**config.mk**
```make
export PLATFORM = asap7
export DESIGN_NAME = spi_master_4byte
export DESIGN_NICKNAME = d
export VERILOG_FILES = /design/src/rtl/spi_master_4byte.sv
export SDC_FILE = /design/constraint.sdc
export NUM_CORES = 1
export LEC_CHECK = 0
export BUFFER_PORTS_ARGS = -buffer_cell BUFx2_ASAP7_75t_R
export CAP_MARGIN = 20
export CORE_AREA = 1.5 1.5 17.2 17.4
export CORNER = BC
export CTS_BUF_LIST = BUFx8_ASAP7_75t_R BUFx16f_ASAP7_75t_R
export CTS_CLUSTER_DIAMETER = 50
export CTS_CLUSTER_SIZE = 28
export DETAILED_ROUTE_END_ITERATION = 10
export DIE_AREA = 0 0 18.7 18.9
export SLEW_MARGIN = 0
export SYNTH_ARGS = -nofsm -noshare
export SYNTH_HDL_FRONTEND = slang
export SYNTH_SLANG_ARGS = --single-unit
```
**constraint.sdc**
```tcl
# times in ps, capacitances in fF
create_clock -name clk -period 310 [get_ports clk]
set_input_delay 0 -clock clk [delete_from_list [all_inputs] [get_ports clk]]
set_output_delay 0 -clock clk [all_outputs]
set_load 5 [all_outputs]
```
**src/rtl/spi_master_4byte.sv**
```systemverilog
// ============================================================================
// Module      : spi_master_4byte
// Description : SPI master for the 4-byte frame protocol (32-bit LSB-first
//               frames, init frame then data frames per SS burst).
//               Optional macro SPIM_STATUS_CHECK_EN enables status/overrun
//               reporting on rsp_err.
// Revision    : 1.0 - initial release
// ============================================================================
`default_nettype none

module spi_master_4byte #(
    parameter int         CLK_DIV        = 4,
    parameter int         SS_SETUP       = 4,
    parameter int         FRAME_GAP      = 2,
    parameter logic [7:0] INIT_OPCODE    = 8'h01,
    parameter int         STATUS_ACK_BIT = 5
) (
    input  logic        clk,
    input  logic        reset,
    output logic        SPI_SCK,
    output logic        SPI_SS,
    output logic        SPI_MOSI,
    input  logic        SPI_MISO,
    input  logic        cmd_valid,
    output logic        cmd_ready,
    input  logic [7:0]  cmd_opcode,
    input  logic [23:0] cmd_data,
    input  logic        cmd_last,
    output logic        rsp_valid,
    input  logic        rsp_ack,
    output logic [31:0] rsp_data,
    output logic        rsp_err,
    output logic        busy
);

    typedef enum logic [2:0] {
        ST_IDLE       = 3'd0,
        ST_SS_SETUP   = 3'd1,
        ST_INIT_FRAME = 3'd2,
        ST_GAP        = 3'd3,
        ST_DATA_FRAME = 3'd4,
        ST_SS_HOLD    = 3'd5
    } state_t;

    localparam int          C_GAP_CLKS     = (FRAME_GAP * CLK_DIV > 0) ? FRAME_GAP * CLK_DIV : 1;
    localparam logic [7:0]  c_div_last     = 8'(CLK_DIV - 1);
    localparam logic [15:0] c_setup        = 16'(SS_SETUP);
    localparam logic [15:0] c_setup_last   = 16'(SS_SETUP - 1);
    localparam logic [15:0] c_gap_last     = 16'(C_GAP_CLKS - 1);

    state_t      state_q, state_d;
    logic [7:0]  div_q, div_d;
    logic [4:0]  bit_q, bit_d;
    logic [15:0] cnt_q, cnt_d;
    logic        sck_q, sck_d;
    logic        ss_q, ss_d;
    logic        mosi_q, mosi_d;
    logic [31:0] tx_q, tx_d;
    logic [31:0] rx_q, rx_d;
    logic [7:0]  op_q, op_d;
    logic [23:0] data_q, data_d;
    logic        last_q, last_d;
    logic        have_q, have_d;
    logic        cmd_ready_q, cmd_ready_d;
    logic        rsp_valid_q, rsp_valid_d;
    logic [31:0] rsp_data_q, rsp_data_d;
`ifdef SPIM_STATUS_CHECK_EN
    logic        rsp_err_q, rsp_err_d;
    logic        ovr_q, ovr_d;
`endif

    logic        w_hs;
    logic [31:0] w_rx_next;

    assign w_hs      = cmd_valid & cmd_ready_q;
    assign w_rx_next = {SPI_MISO, rx_q[31:1]};

    always_comb begin
        state_d     = state_q;
        div_d       = div_q;
        bit_d       = bit_q;
        cnt_d       = cnt_q;
        sck_d       = sck_q;
        ss_d        = ss_q;
        mosi_d      = mosi_q;
        tx_d        = tx_q;
        rx_d        = rx_q;
        op_d        = op_q;
        data_d      = data_q;
        last_d      = last_q;
        have_d      = have_q;
        rsp_valid_d = rsp_valid_q;
        rsp_data_d  = rsp_data_q;
`ifdef SPIM_STATUS_CHECK_EN
        rsp_err_d   = rsp_err_q;
        ovr_d       = ovr_q;
`endif

        if (w_hs) begin
            op_d   = cmd_opcode;
            data_d = cmd_data;
            last_d = cmd_last;
            have_d = 1'b1;
        end

        if (rsp_valid_q && rsp_ack) begin
            rsp_valid_d = 1'b0;
`ifdef SPIM_STATUS_CHECK_EN
            ovr_d       = 1'b0;
`endif
        end

        case (state_q)
            ST_IDLE: begin
                // cnt_q counts SS-high time so back-to-back bursts keep SS high long enough
                if (w_hs) begin
                    state_d = ST_SS_SETUP;
                    ss_d    = 1'b0;
                    cnt_d   = 16'd0;
                end else if (cnt_q < c_setup) begin
                    cnt_d = cnt_q + 16'd1;
                end
            end
            ST_SS_SETUP: begin
                if (cnt_q >= c_setup_last) begin
                    state_d = ST_INIT_FRAME;
                    tx_d    = {24'h0, INIT_OPCODE};
                    mosi_d  = INIT_OPCODE[0];
                    div_d   = 8'd0;
                    bit_d   = 5'd0;
                end else begin
                    cnt_d = cnt_q + 16'd1;
                end
            end
            ST_INIT_FRAME, ST_DATA_FRAME: begin
                if (div_q == c_div_last) begin
                    div_d = 8'd0;
                    if (!sck_q) begin
                        sck_d = 1'b1;
                    end else begin
                        sck_d = 1'b0;
                        rx_d  = w_rx_next;
                        if (bit_q == 5'd31) begin
                            bit_d  = 5'd0;
                            mosi_d = 1'b0;
                            cnt_d  = 16'd0;
                            if (state_q == ST_INIT_FRAME) begin
                                state_d = ST_GAP;
                            end else begin
                                rsp_valid_d = 1'b1;
                                rsp_data_d  = w_rx_next;
`ifdef SPIM_STATUS_CHECK_EN
                                ovr_d       = rsp_valid_q & ~rsp_ack;
                                rsp_err_d   = ~w_rx_next[STATUS_ACK_BIT] | ovr_d;
`endif
                                state_d     = last_q ? ST_SS_HOLD : ST_GAP;
                            end
                        end else begin
                            bit_d  = bit_q + 5'd1;
                            tx_d   = {1'b0, tx_q[31:1]};
                            mosi_d = tx_q[1];
                        end
                    end
                end else begin
                    div_d = div_q + 8'd1;
                end
            end
            ST_GAP: begin
                // SCK idles low here for as long as no follow-up command is pending
                if (cnt_q < c_gap_last) begin
                    cnt_d = cnt_q + 16'd1;
                end else if (have_q) begin
                    state_d = ST_DATA_FRAME;
                    tx_d    = {data_q, op_q};
                    mosi_d  = op_q[0];
                    have_d  = 1'b0;
                    div_d   = 8'd0;
                    bit_d   = 5'd0;
                end
            end
            ST_SS_HOLD: begin
                if (cnt_q >= c_setup_last) begin
                    state_d = ST_IDLE;
                    ss_d    = 1'b1;
                    cnt_d   = 16'd0;
                end else begin
                    cnt_d = cnt_q + 16'd1;
                end
            end
            default: state_d = ST_IDLE;
        endcase

        cmd_ready_d = ((state_d == ST_IDLE) && (cnt_d >= c_setup)) ||
                      ((state_d == ST_GAP) && !have_d);
    end

    always_ff @(posedge clk) begin
        if (!reset) begin
            state_q     <= ST_IDLE;
            div_q       <= 8'd0;
            bit_q       <= 5'd0;
            cnt_q       <= c_setup;
            sck_q       <= 1'b0;
            ss_q        <= 1'b1;
            mosi_q      <= 1'b0;
            tx_q        <= 32'd0;
            rx_q        <= 32'd0;
            op_q        <= 8'd0;
            data_q      <= 24'd0;
            last_q      <= 1'b0;
            have_q      <= 1'b0;
            cmd_ready_q <= 1'b0;
            rsp_valid_q <= 1'b0;
            rsp_data_q  <= 32'd0;
`ifdef SPIM_STATUS_CHECK_EN
            rsp_err_q   <= 1'b0;
            ovr_q       <= 1'b0;
`endif
        end else begin
            state_q     <= state_d;
            div_q       <= div_d;
            bit_q       <= bit_d;
            cnt_q       <= cnt_d;
            sck_q       <= sck_d;
            ss_q        <= ss_d;
            mosi_q      <= mosi_d;
            tx_q        <= tx_d;
            rx_q        <= rx_d;
            op_q        <= op_d;
            data_q      <= data_d;
            last_q      <= last_d;
            have_q      <= have_d;
            cmd_ready_q <= cmd_ready_d;
            rsp_valid_q <= rsp_valid_d;
            rsp_data_q  <= rsp_data_d;
`ifdef SPIM_STATUS_CHECK_EN
            rsp_err_q   <= rsp_err_d;
            ovr_q       <= ovr_d;
`endif
        end
    end

    assign SPI_SCK   = sck_q;
    assign SPI_SS    = ss_q;
    assign SPI_MOSI  = mosi_q;
    assign cmd_ready = cmd_ready_q;
    assign rsp_valid = rsp_valid_q;
    assign rsp_data  = rsp_data_q;
    assign busy      = (state_q != ST_IDLE);
`ifdef SPIM_STATUS_CHECK_EN
    assign rsp_err   = rsp_err_q;
`else
    assign rsp_err   = 1'b0;
`endif

endmodule

`default_nettype wire

```
==> results of run 1 <==
## layout by cell type (no fill, tap or decap), types with 7 or more instances in the layout
| cell type | count |
|---|---|
| OA21x2 | 12 |
| BUFx3 | 7 |
| OR3x1 | 10 |
| NOR2x2 | 10 |
| AOI21x1 | 8 |
| OAI21x1 | 7 |
| INVx1 | 83 |
| OA211x2 | 132 |
| AND3x1 | 18 |
| NOR2x1 | 12 |
| BUFx2 | 219 |
| OR2x2 | 33 |
| BUFx16f | 16 |
| DFFHQNx1 | 165 |
| OAI22x1 | 30 |
| AND2x2 | 14 |
| NAND2x1 | 105 |
| OR4x1 | 8 |
## registers in the layout, summed over array words and instances, names as in the netlist
signal	cells
rsp_data	32
rx_q	31
tx_q	31
data_q	24
cnt_q	16
div_q	8
op_q	8
bit_q	5
state_q	3
SPI_MOSI	1
SPI_SCK	1
SPI_SS	1
cmd_ready	1
have_q	1
last_q	1
rsp_valid	1
## per-layer routing
layer	routed length, um	part of all wire, %	up-vias	track usage (%)
M7	0	0	-	0
M3	907	48	244	12.9
M1	-	-	2935	-
M5	62	3.3	0	2.07
M6	0	0	0	0
M4	107	5.7	59	1.81
M2	812	43	3837	15.5
## power breakdown
group          internal, W  switching [W]  leakage (nW)
clock             0.000550       0.000376          6.59
combinational     0.000259       0.000253          50.3
sequential        0.000966      0.0000843          27.0
## logic make-up after synthesis
logic type,after synthesis
DFF,165
AOI/OAI and AO/OA,199
xor gates and xnor gates,3
buffers and inverters,140
and+or+nand+nor,236
other,1
## worst register-to-register path, stage by stage (launching register included)
cell      delay [ps]
DFFHQNx1          57
XOR2x1            31
AND2x2            25
OA21x2            20
OR4x1             30
OR4x1             36
NAND2x2           43
NOR2x1            23
## stage by stage
stage                     setup slack (ps)  cell area (um^2)  hold slack, ps  total power, W  instances
after floorplan                       64.4               104            9.70         0.00150        744
after global placement                41.5               109            21.9         0.00152        892
after detailed placement              37.2               109            22.5         0.00152        892
after CTS                             39.8               127            3.21         0.00249       1067
after global routing                  29.7               127            6.47         0.00255       1067
final                                 36.1               127          -0.471         0.00249       1067
## cell type report
type	instances	area share, %
flip-flops and latches	165	37.8
multi-input cells	438	37.0
repair buffers	232	13.7
clock buffers	19	4.45
inverters	84	2.90
well taps	116	2.66
clock inverters	12	1.42
tie cells	1	0.0344
## worst min-delay path by stage
stage | from | to | slack [ps] | cells after the start
after global routing | reset | cnt_q[2] | 6 | 3
final | reset | cnt_q[2] | -0.5 | 3
after CTS | reset | cnt_q[2] | 3 | 3
after detailed placement | cmd_data[18] | data_q[18] | 23 | 2
after floorplan | rsp_ack | rsp_valid | 10 | 2
after global placement | rsp_ack | rsp_valid | 22 | 3
## what timing repair did
action | CTS | global route
hold buffers | 144 | 0
setup endpoints to repair | 0 | 0
hold endpoints to repair | 43 | 0
==> results.toml, run 1 <==
[final_layout]
multiInputGateArea_um2 = 47.0
finish.utilization_pct = 51.9
seqCellArea_um2 = 48.1
fillers = 1214
drive_above_1_share_pct = 51.2
finalNetCount = 977
syn_to_final_growth_pct = 22.7
num_antenna_cells = 0

[setup_path]
endpoint = "cnt_q[5]"
critPathLaunchType = "flop"
cp_data_required_time_ps = 362
reg2regPathDepth = 7
arrival_ps = 326
crit_type = "flop to flop"
path_common_cell = "OR4x1"
reg2reg_slack_ps = 36
r2r_start = "state_q[1]"
critPathMaxFanout = 12
crit_path_max_incr_delay_ps = 57
reg2reg_to = "cnt_q[5]"
worstPathBufferInverterCount = 0
crit_cells = 7
crit_slowest_cell = "DFFHQNx1"
crit_family = "simple AND/OR/NAND/NOR gates"
startpoint = "state_q[1]"
end_kind = "flop"
crit_chain = "XOR2x1 > AND2x2 > OA21x2 > OR4x1 > OR4x1 > NAND2x2 > NOR2x1"

[sta]
drv_slew = 0
rsz0062_at_grt = "no"
hold_viol_final = 1
relSlewSlack_pct = 58.6
setup_viol = 0
fin_setup_tns_ps = 0
fin_crit_ps = 274
fmax_mhz = 3650
skew_ps = 6.61
fin_crit_sh_pct = 88.3
worstMarginPinSlew_ps = 133
holdWs_ps = -0.471

[synthesis]
synth.area.top_cells = "DFFHQNx1 46%, OA211x2 15%, NAND2x1 8.9%"
syn-num-nets = 782
syn_area_per_cell_um2 = 0.139
synth_comb_area_leader = "compound AO/OA/AOI/OAI gates"
synth_area_um2 = 104
ys_ff_latch = 165
async_flop_share_pct = 0
yosysSeqAreaShare_pct = 46.4
synth_common_cells = "165 x DFFHQNx1, 132 x OA211x2, 106 x NAND2x1, 83 x INVx1, 47 x BUFx2"
synth_most_common_cell = "DFFHQNx1"
yosys.area.top_type = "DFFHQNx1"
synth_cells = 744
synth_top_area_share_pct = 46.4
ys.flop_type = "DFFHQNx1"
synth-simple-area-share_pct = 21.6
synth_compound_area_share_pct = 23.1
synth.distinct_cells = 42
synth_fa_ha_area_share_pct = 0
yosysWarnings = 1
synth_xor_area_share_pct = 0.478

[detailed_routing]
num_vias = 7075
drt_iter0_drc = 243
wl_um = 1890
first_pass_iters = 4
vias_per_cell = 6.63
antenna_left = 0
drc = 0
wl_per_cell_um = 1.77

[status]
violations = "negative hold slack"
outcome = "complete, but fails checks"

[clock_network]
cts_max_level = 4
cts_sinks = 165
cts_tree = "built"
clock-root-buffer = "BUFx8"
path_clk_slew_ps = 11
cts_setup_buffers = 0
clockBufferDepth = 2
clk_latency_ps = 62
cts-buffers-inserted = 17
ctsResizeCount = 0

[grt]
grt_pass1_wl_um = 3150
grt_max_degree = 56
grt_pass1_vias = 6869
overflow = 0
grt_usage_pct = 6.60

[floorplanning]
start_util_pct = 42.3
die_area_um2 = 353
rows = 58
core_area_um2 = 245
ios = 77
fp.dieW_um = 18.7
die_y_um = 18.9

[worst_hold_path]
hold_class = "input port to flop"

[pwr]
p_leak_nw = 84.0
peakVddDrop_mv = 7.09
power.density_mw_per_mm2 = 19600

[job]
drv_cap = 0

[placement]
io_buffers = 75
place_hpwl_um = 1190
globalplace.congestion = 0.518
Power figures use the tool's default switching activity.
==> inputs of run 2 (changes only) <==
- CELL_PAD_IN_SITES_DETAIL_PLACEMENT: unset -> 0
- CELL_PAD_IN_SITES_GLOBAL_PLACEMENT: unset -> 1
- PLACE_DENSITY_LB_ADDON: unset -> 0.1
==> run 2 against run 1 <==
  * The flow now finishes without violations
  * Final area rose by 0.55%
  * Hold slack improved by 7.3 ps
  * Sequential power is essentially flat
  * Critical endpoint is now cnt_q[4]
  * Worst setup slack better by 4.0 ps
  * Core utilization grew 0.29 points
==> results.toml, run 2 (synthesis results as in run 1) <==
[status]
outcome = "finished, final reports clean"

[final_layout]
finalNetCount = 979
finish.utilization_pct = 52.1
final_cell_mix = "220 x BUFx2, 165 x DFFHQNx1, 132 x OA211x2"
layout_commonest_cell = "BUFx2"
num_antenna_cells = 0
largest_reg_flops = 32
syn_to_final_growth_pct = 23.3
fin_cells = 1070
drive_above_1_share_pct = 51.4

[sta]
holdWs_ps = 6.79
fin_crit_sh_pct = 87.0
fin_setup_tns_ps = 0
relSlewSlack_pct = 53.6
skew_ps = 6.05
layout_setup_ws_ps = 40.2
fin_crit_ps = 270
worstMarginPinSlew_ps = 149
hold_viol_final = 0
rsz0062_at_grt = "no"
drv_slew = 0
setup_viol = 0
fmax_mhz = 3710

[placement]
globalplace.congestion = 0.521
dp_slack_ps = 38.3
place_hpwl_um = 1220
dpl.cell_count = 893
io_buffers = 75

[clock_network]
cts_max_level = 4
path_clk_slew_ps = 12
cts_sinks = 165
cts_tree = "built"
ctsResizeCount = 0
cts-buffers-inserted = 17
hold_buffers = 145
clock-root-buffer = "BUFx8"
clockBufferDepth = 2
clk_latency_ps = 60
cts_setup_buffers = 0

[detailed_routing]
wl_per_cell_um = 1.80
antenna_left = 0
vias_per_cell = 6.62
first_pass_iters = 4
drc = 0
drt_iter0_drc = 138
num_vias = 7086
wl_um = 1920

[setup_path]
arrival_ps = 323
end_kind = "flop"
path_common_cell = "OR4x1"
crit_chain = "XOR2x1 > AND2x2 > OA21x2 > OR4x1 > OR4x1 > NAND2x2 > NOR2x1"
crit_path_max_incr_delay_ps = 57
worstPathBufferInverterCount = 0
crit_family = "simple AND/OR/NAND/NOR gates"
critPathLaunchType = "flop"
critPathMaxFanout = 12
cp_data_required_time_ps = 363
crit_type = "flop to flop"
crit_slowest_cell = "DFFHQNx1"

[grt]
overflow = 0
grt_pass1_vias = 6993
grt_usage_pct = 6.67
grt_max_degree = 61
grt_pass1_wl_um = 3180

[floorplanning]
rows = 58
ios = 77
core_area_um2 = 245
start_util_pct = 42.3
die_y_um = 18.9
die_area_um2 = 353
fp.dieW_um = 18.7

[pwr]
p_leak_nw = 84.4
power.density_mw_per_mm2 = 19900
peakVddDrop_mv = 6.49

[worst_hold_path]
hold_class = "input port to flop"

[job]
drv_cap = 0
run 2: changes by cell type in the layout (fill, tap and decap cells not counted):
cell          previous run  this run
BUFx2                  219       220
INVx2                    2         1
INVx3                    4         3
BUFx3                    7        10
BUFx6f                   6         4
INVx8                    0         1
CKINVDCx5p33             1         2
BUFx16f                 16        17
run 2: final timing paths:
kind	start	endpoint	slack, ps	cells past startpoint
worst min-delay path	cmd_data[17]	data_q[17]	7	6
worst max register to register	state_q[1]	cnt_q[4]	40	7
worst max-delay path	state_q[1]	cnt_q[4]	40	7
worst min register to register	cnt_q[4]	cnt_q[4]	37	1
run 2: through the flow:
step                      total power [W]  area [um^2]
after floorplan                   0.00150          104
after global placement            0.00152          109
after detailed placement          0.00152          109
after CTS                         0.00255          128
after global routing              0.00261          128
final                             0.00254          128
run 2: area by class of cell:
type	count	area, um^2
fill	1251	117
sequential	165	48.1
multi-input combinational	438	47.0
timing repair buffer	234	17.5
clock buffer	20	5.98
inverter	84	3.69
tap	116	3.38
clock inverter	12	2.14
tie	1	0.0437
run 2: layer usage:
layer / global-route usage [%] / wire length (um) / up-vias
M2: 15.5 / 844 / 3849
M5: 1.78 / 48 / 0
M1: - / - / 2939
M3: 13.3 / 932 / 252
M7: 0 / 0 / -
M4: 1.88 / 99 / 46
M6: 0 / 0 / 0
run 2: worst register-to-register path, stage by stage, from the launching register on:
cell      delay (ps)
DFFHQNx1          57
XOR2x1            32
AND2x2            26
OA21x2            21
OR4x1             30
OR4x1             35
NAND2x2           44
NOR2x1            18
run 2: power by group:
group	switching (W)	internal [W]	leakage, nW
Sequential	0.0000851	0.000965	27.0
Clock	0.000396	0.000582	7.06
Combinational	0.000253	0.000260	50.3
==> inputs of run 3 (changes only) <==
- CORE_AREA: 1.5 1.5 17.2 17.4 -> 1.5 1.5 16.3 16.5
- DIE_AREA: 0 0 18.7 18.9 -> 0 0 17.8 18
- GPL_TIMING_DRIVEN: unset -> 0
==> run 3 against run 2 <==
  * Sequential share of layout area shrank 0.62 points
  * First-iteration DRC count fell by 18%
  * Core utilization is 7.2 points higher
  * Critical endpoint is now bit_q[4]
  * Clock power down 6.5%
  * Maximum frequency is 5.2% higher
  * Worst setup slack better by 13 ps
  * Largest cell class unchanged
  * Via count increased by 4.5%
  * Final area rose by 1.7%
==> results.toml, run 3 (synthesis results as in run 1) <==
[sta]
fmax_mhz = 3900
rsz0062_at_grt = "no"
setup_viol = 0
relSlewSlack_pct = 79.2
drv_slew = 0
hold_viol_final = 0
fin_crit_ps = 256
skew_ps = 9.62
fin_crit_sh_pct = 82.7
fin_setup_tns_ps = 0
worstMarginPinSlew_ps = 66.5

[clock_network]
cts_sinks = 165
clock-root-buffer = "BUFx8"
path_clk_slew_ps = 10
cts_tree = "built"
cts-buffers-inserted = 17
cts_max_level = 4
clockBufferDepth = 2
clk_latency_ps = 63
cts_setup_buffers = 0

[setup_path]
crit_type = "flop to flop"
crit_path_max_incr_delay_ps = 52
critPathLaunchType = "flop"
crit_chain = "AND4x1 > AND4x2 > AOI21x1 > OR4x2 > OR4x2 > OAI21x1 > AND3x2"
arrival_ps = 306
critPathMaxFanout = 6
reg2regPathDepth = 7
reg2reg_to = "bit_q[4]"
crit_slowest_cell = "DFFHQNx1"
end_kind = "flop"
reg2reg_slack_ps = 54
path_common_cell = "OR4x2"
r2r_start = "div_q[5]"
cp_data_required_time_ps = 360

[detailed_routing]
first_pass_iters = 3
wl_um = 2050
antenna_left = 0
num_vias = 7405
drc = 0
wl_per_cell_um = 1.86
vias_per_cell = 6.70
drt_iter0_drc = 113

[final_layout]
final_cell_mix = "266 x BUFx2, 165 x DFFHQNx1, 132 x OA211x2"
num_antenna_cells = 0
layout_commonest_cell = "BUFx2"
seqCellArea_um2 = 48.1
drive_above_1_share_pct = 53.0
fin_cells = 1105
finalNetCount = 1020
largest_reg_flops = 32
syn_to_final_growth_pct = 25.4
fillers = 1129
multiInputGateArea_um2 = 46.8

[grt]
grt_pass1_vias = 7231
grt_max_degree = 17
grt_pass1_wl_um = 3440
grt_usage_pct = 8.01
overflow = 0

[floorplanning]
die_y_um = 18
ios = 77
die_area_um2 = 320
rows = 55
fp.dieW_um = 17.8
core_area_um2 = 219
start_util_pct = 47.4

[pwr]
peakVddDrop_mv = 6.47
power.density_mw_per_mm2 = 19400
p_leak_nw = 87.4

[worst_hold_path]
hold_class = "input port to flop"
worstHoldStart = "reset"
hold_path_depth = 4
whs_endpoint = "div_q[2]"

[placement]
globalplace.congestion = 0.538
place_hpwl_um = 1430
io_buffers = 74
dpl.cell_count = 928

[status]
outcome = "finished, final reports clean"

[job]
drv_cap = 0
==> run 3: report_power, final <==
group	switching (W)	internal (W)
Sequential	0.0000805	0.000966
Combinational	0.000271	0.000292
Clock	0.000378	0.000537
Total	0.000730	0.00179
==> run 3: worst max path at each step <==
stage	from	to	slack, ps	cells after the start
after floorplan	div_q[5]	bit_q[4]	64	7
after global placement	div_q[5]	bit_q[4]	53	7
after detailed placement	div_q[5]	bit_q[4]	53	7
after CTS	div_q[5]	rsp_data[31]	54	8
after global routing	div_q[5]	rsp_data[31]	48	8
final	div_q[5]	bit_q[4]	54	7
==> run 3: routing by layer <==
metal	GRT usage (%)	wire [um]	vias to the layer above
M1	-	-	3021
M2	18.9	883	4033
M3	15.6	978	298
M4	2.17	126	53
M5	2.45	66	0
M6	0	0	0
M7	0	0	-
==> run 3: worst max-delay path, delay by kind of cell (launching register included) <==
kind	cells	cell delay, ps
AOI/OAI and AO/OA	2	26
DFF	1	52
and+or+nand+nor	5	165
==> run 3: through the flow <==
stage	area [um^2]	util [%]	hold slack [ps]	worst slack, ps	power (W)
2_1_floorplan	104	-	9.70	64.4	0.00150
3_3_place_gp	112	51.3	22.4	52.9	0.00156
3_5_place_dp	112	51.3	22.5	52.8	0.00157
4_1_cts	130	59.4	1.52	54.0	0.00253
5_1_grt	130	59.4	0.723	48.1	0.00259
6_report	130	59.4	0.636	53.6	0.00252
==> run 3: cell type report <==
| cell class | count | area share, % |
|---|---|---|
| buffer | 56 | 3.85 |
| multi-input combinational | 438 | 36.0 |
| clock inverter | 14 | 1.30 |
| sequential | 165 | 37.0 |
| tie | 1 | 0.0336 |
| timing repair buffer | 219 | 12.3 |
| clock buffer | 18 | 4.22 |
| tap | 110 | 2.47 |
| inverter | 84 | 2.84 |
==> run 3: what timing repair did <==
| action | in CTS | in global routing |
|---|---|---|
| hold buffers | 145 | 0 |
| resized for setup | 0 | 0 |
| endpoints found under the hold margin | 55 | 0 |
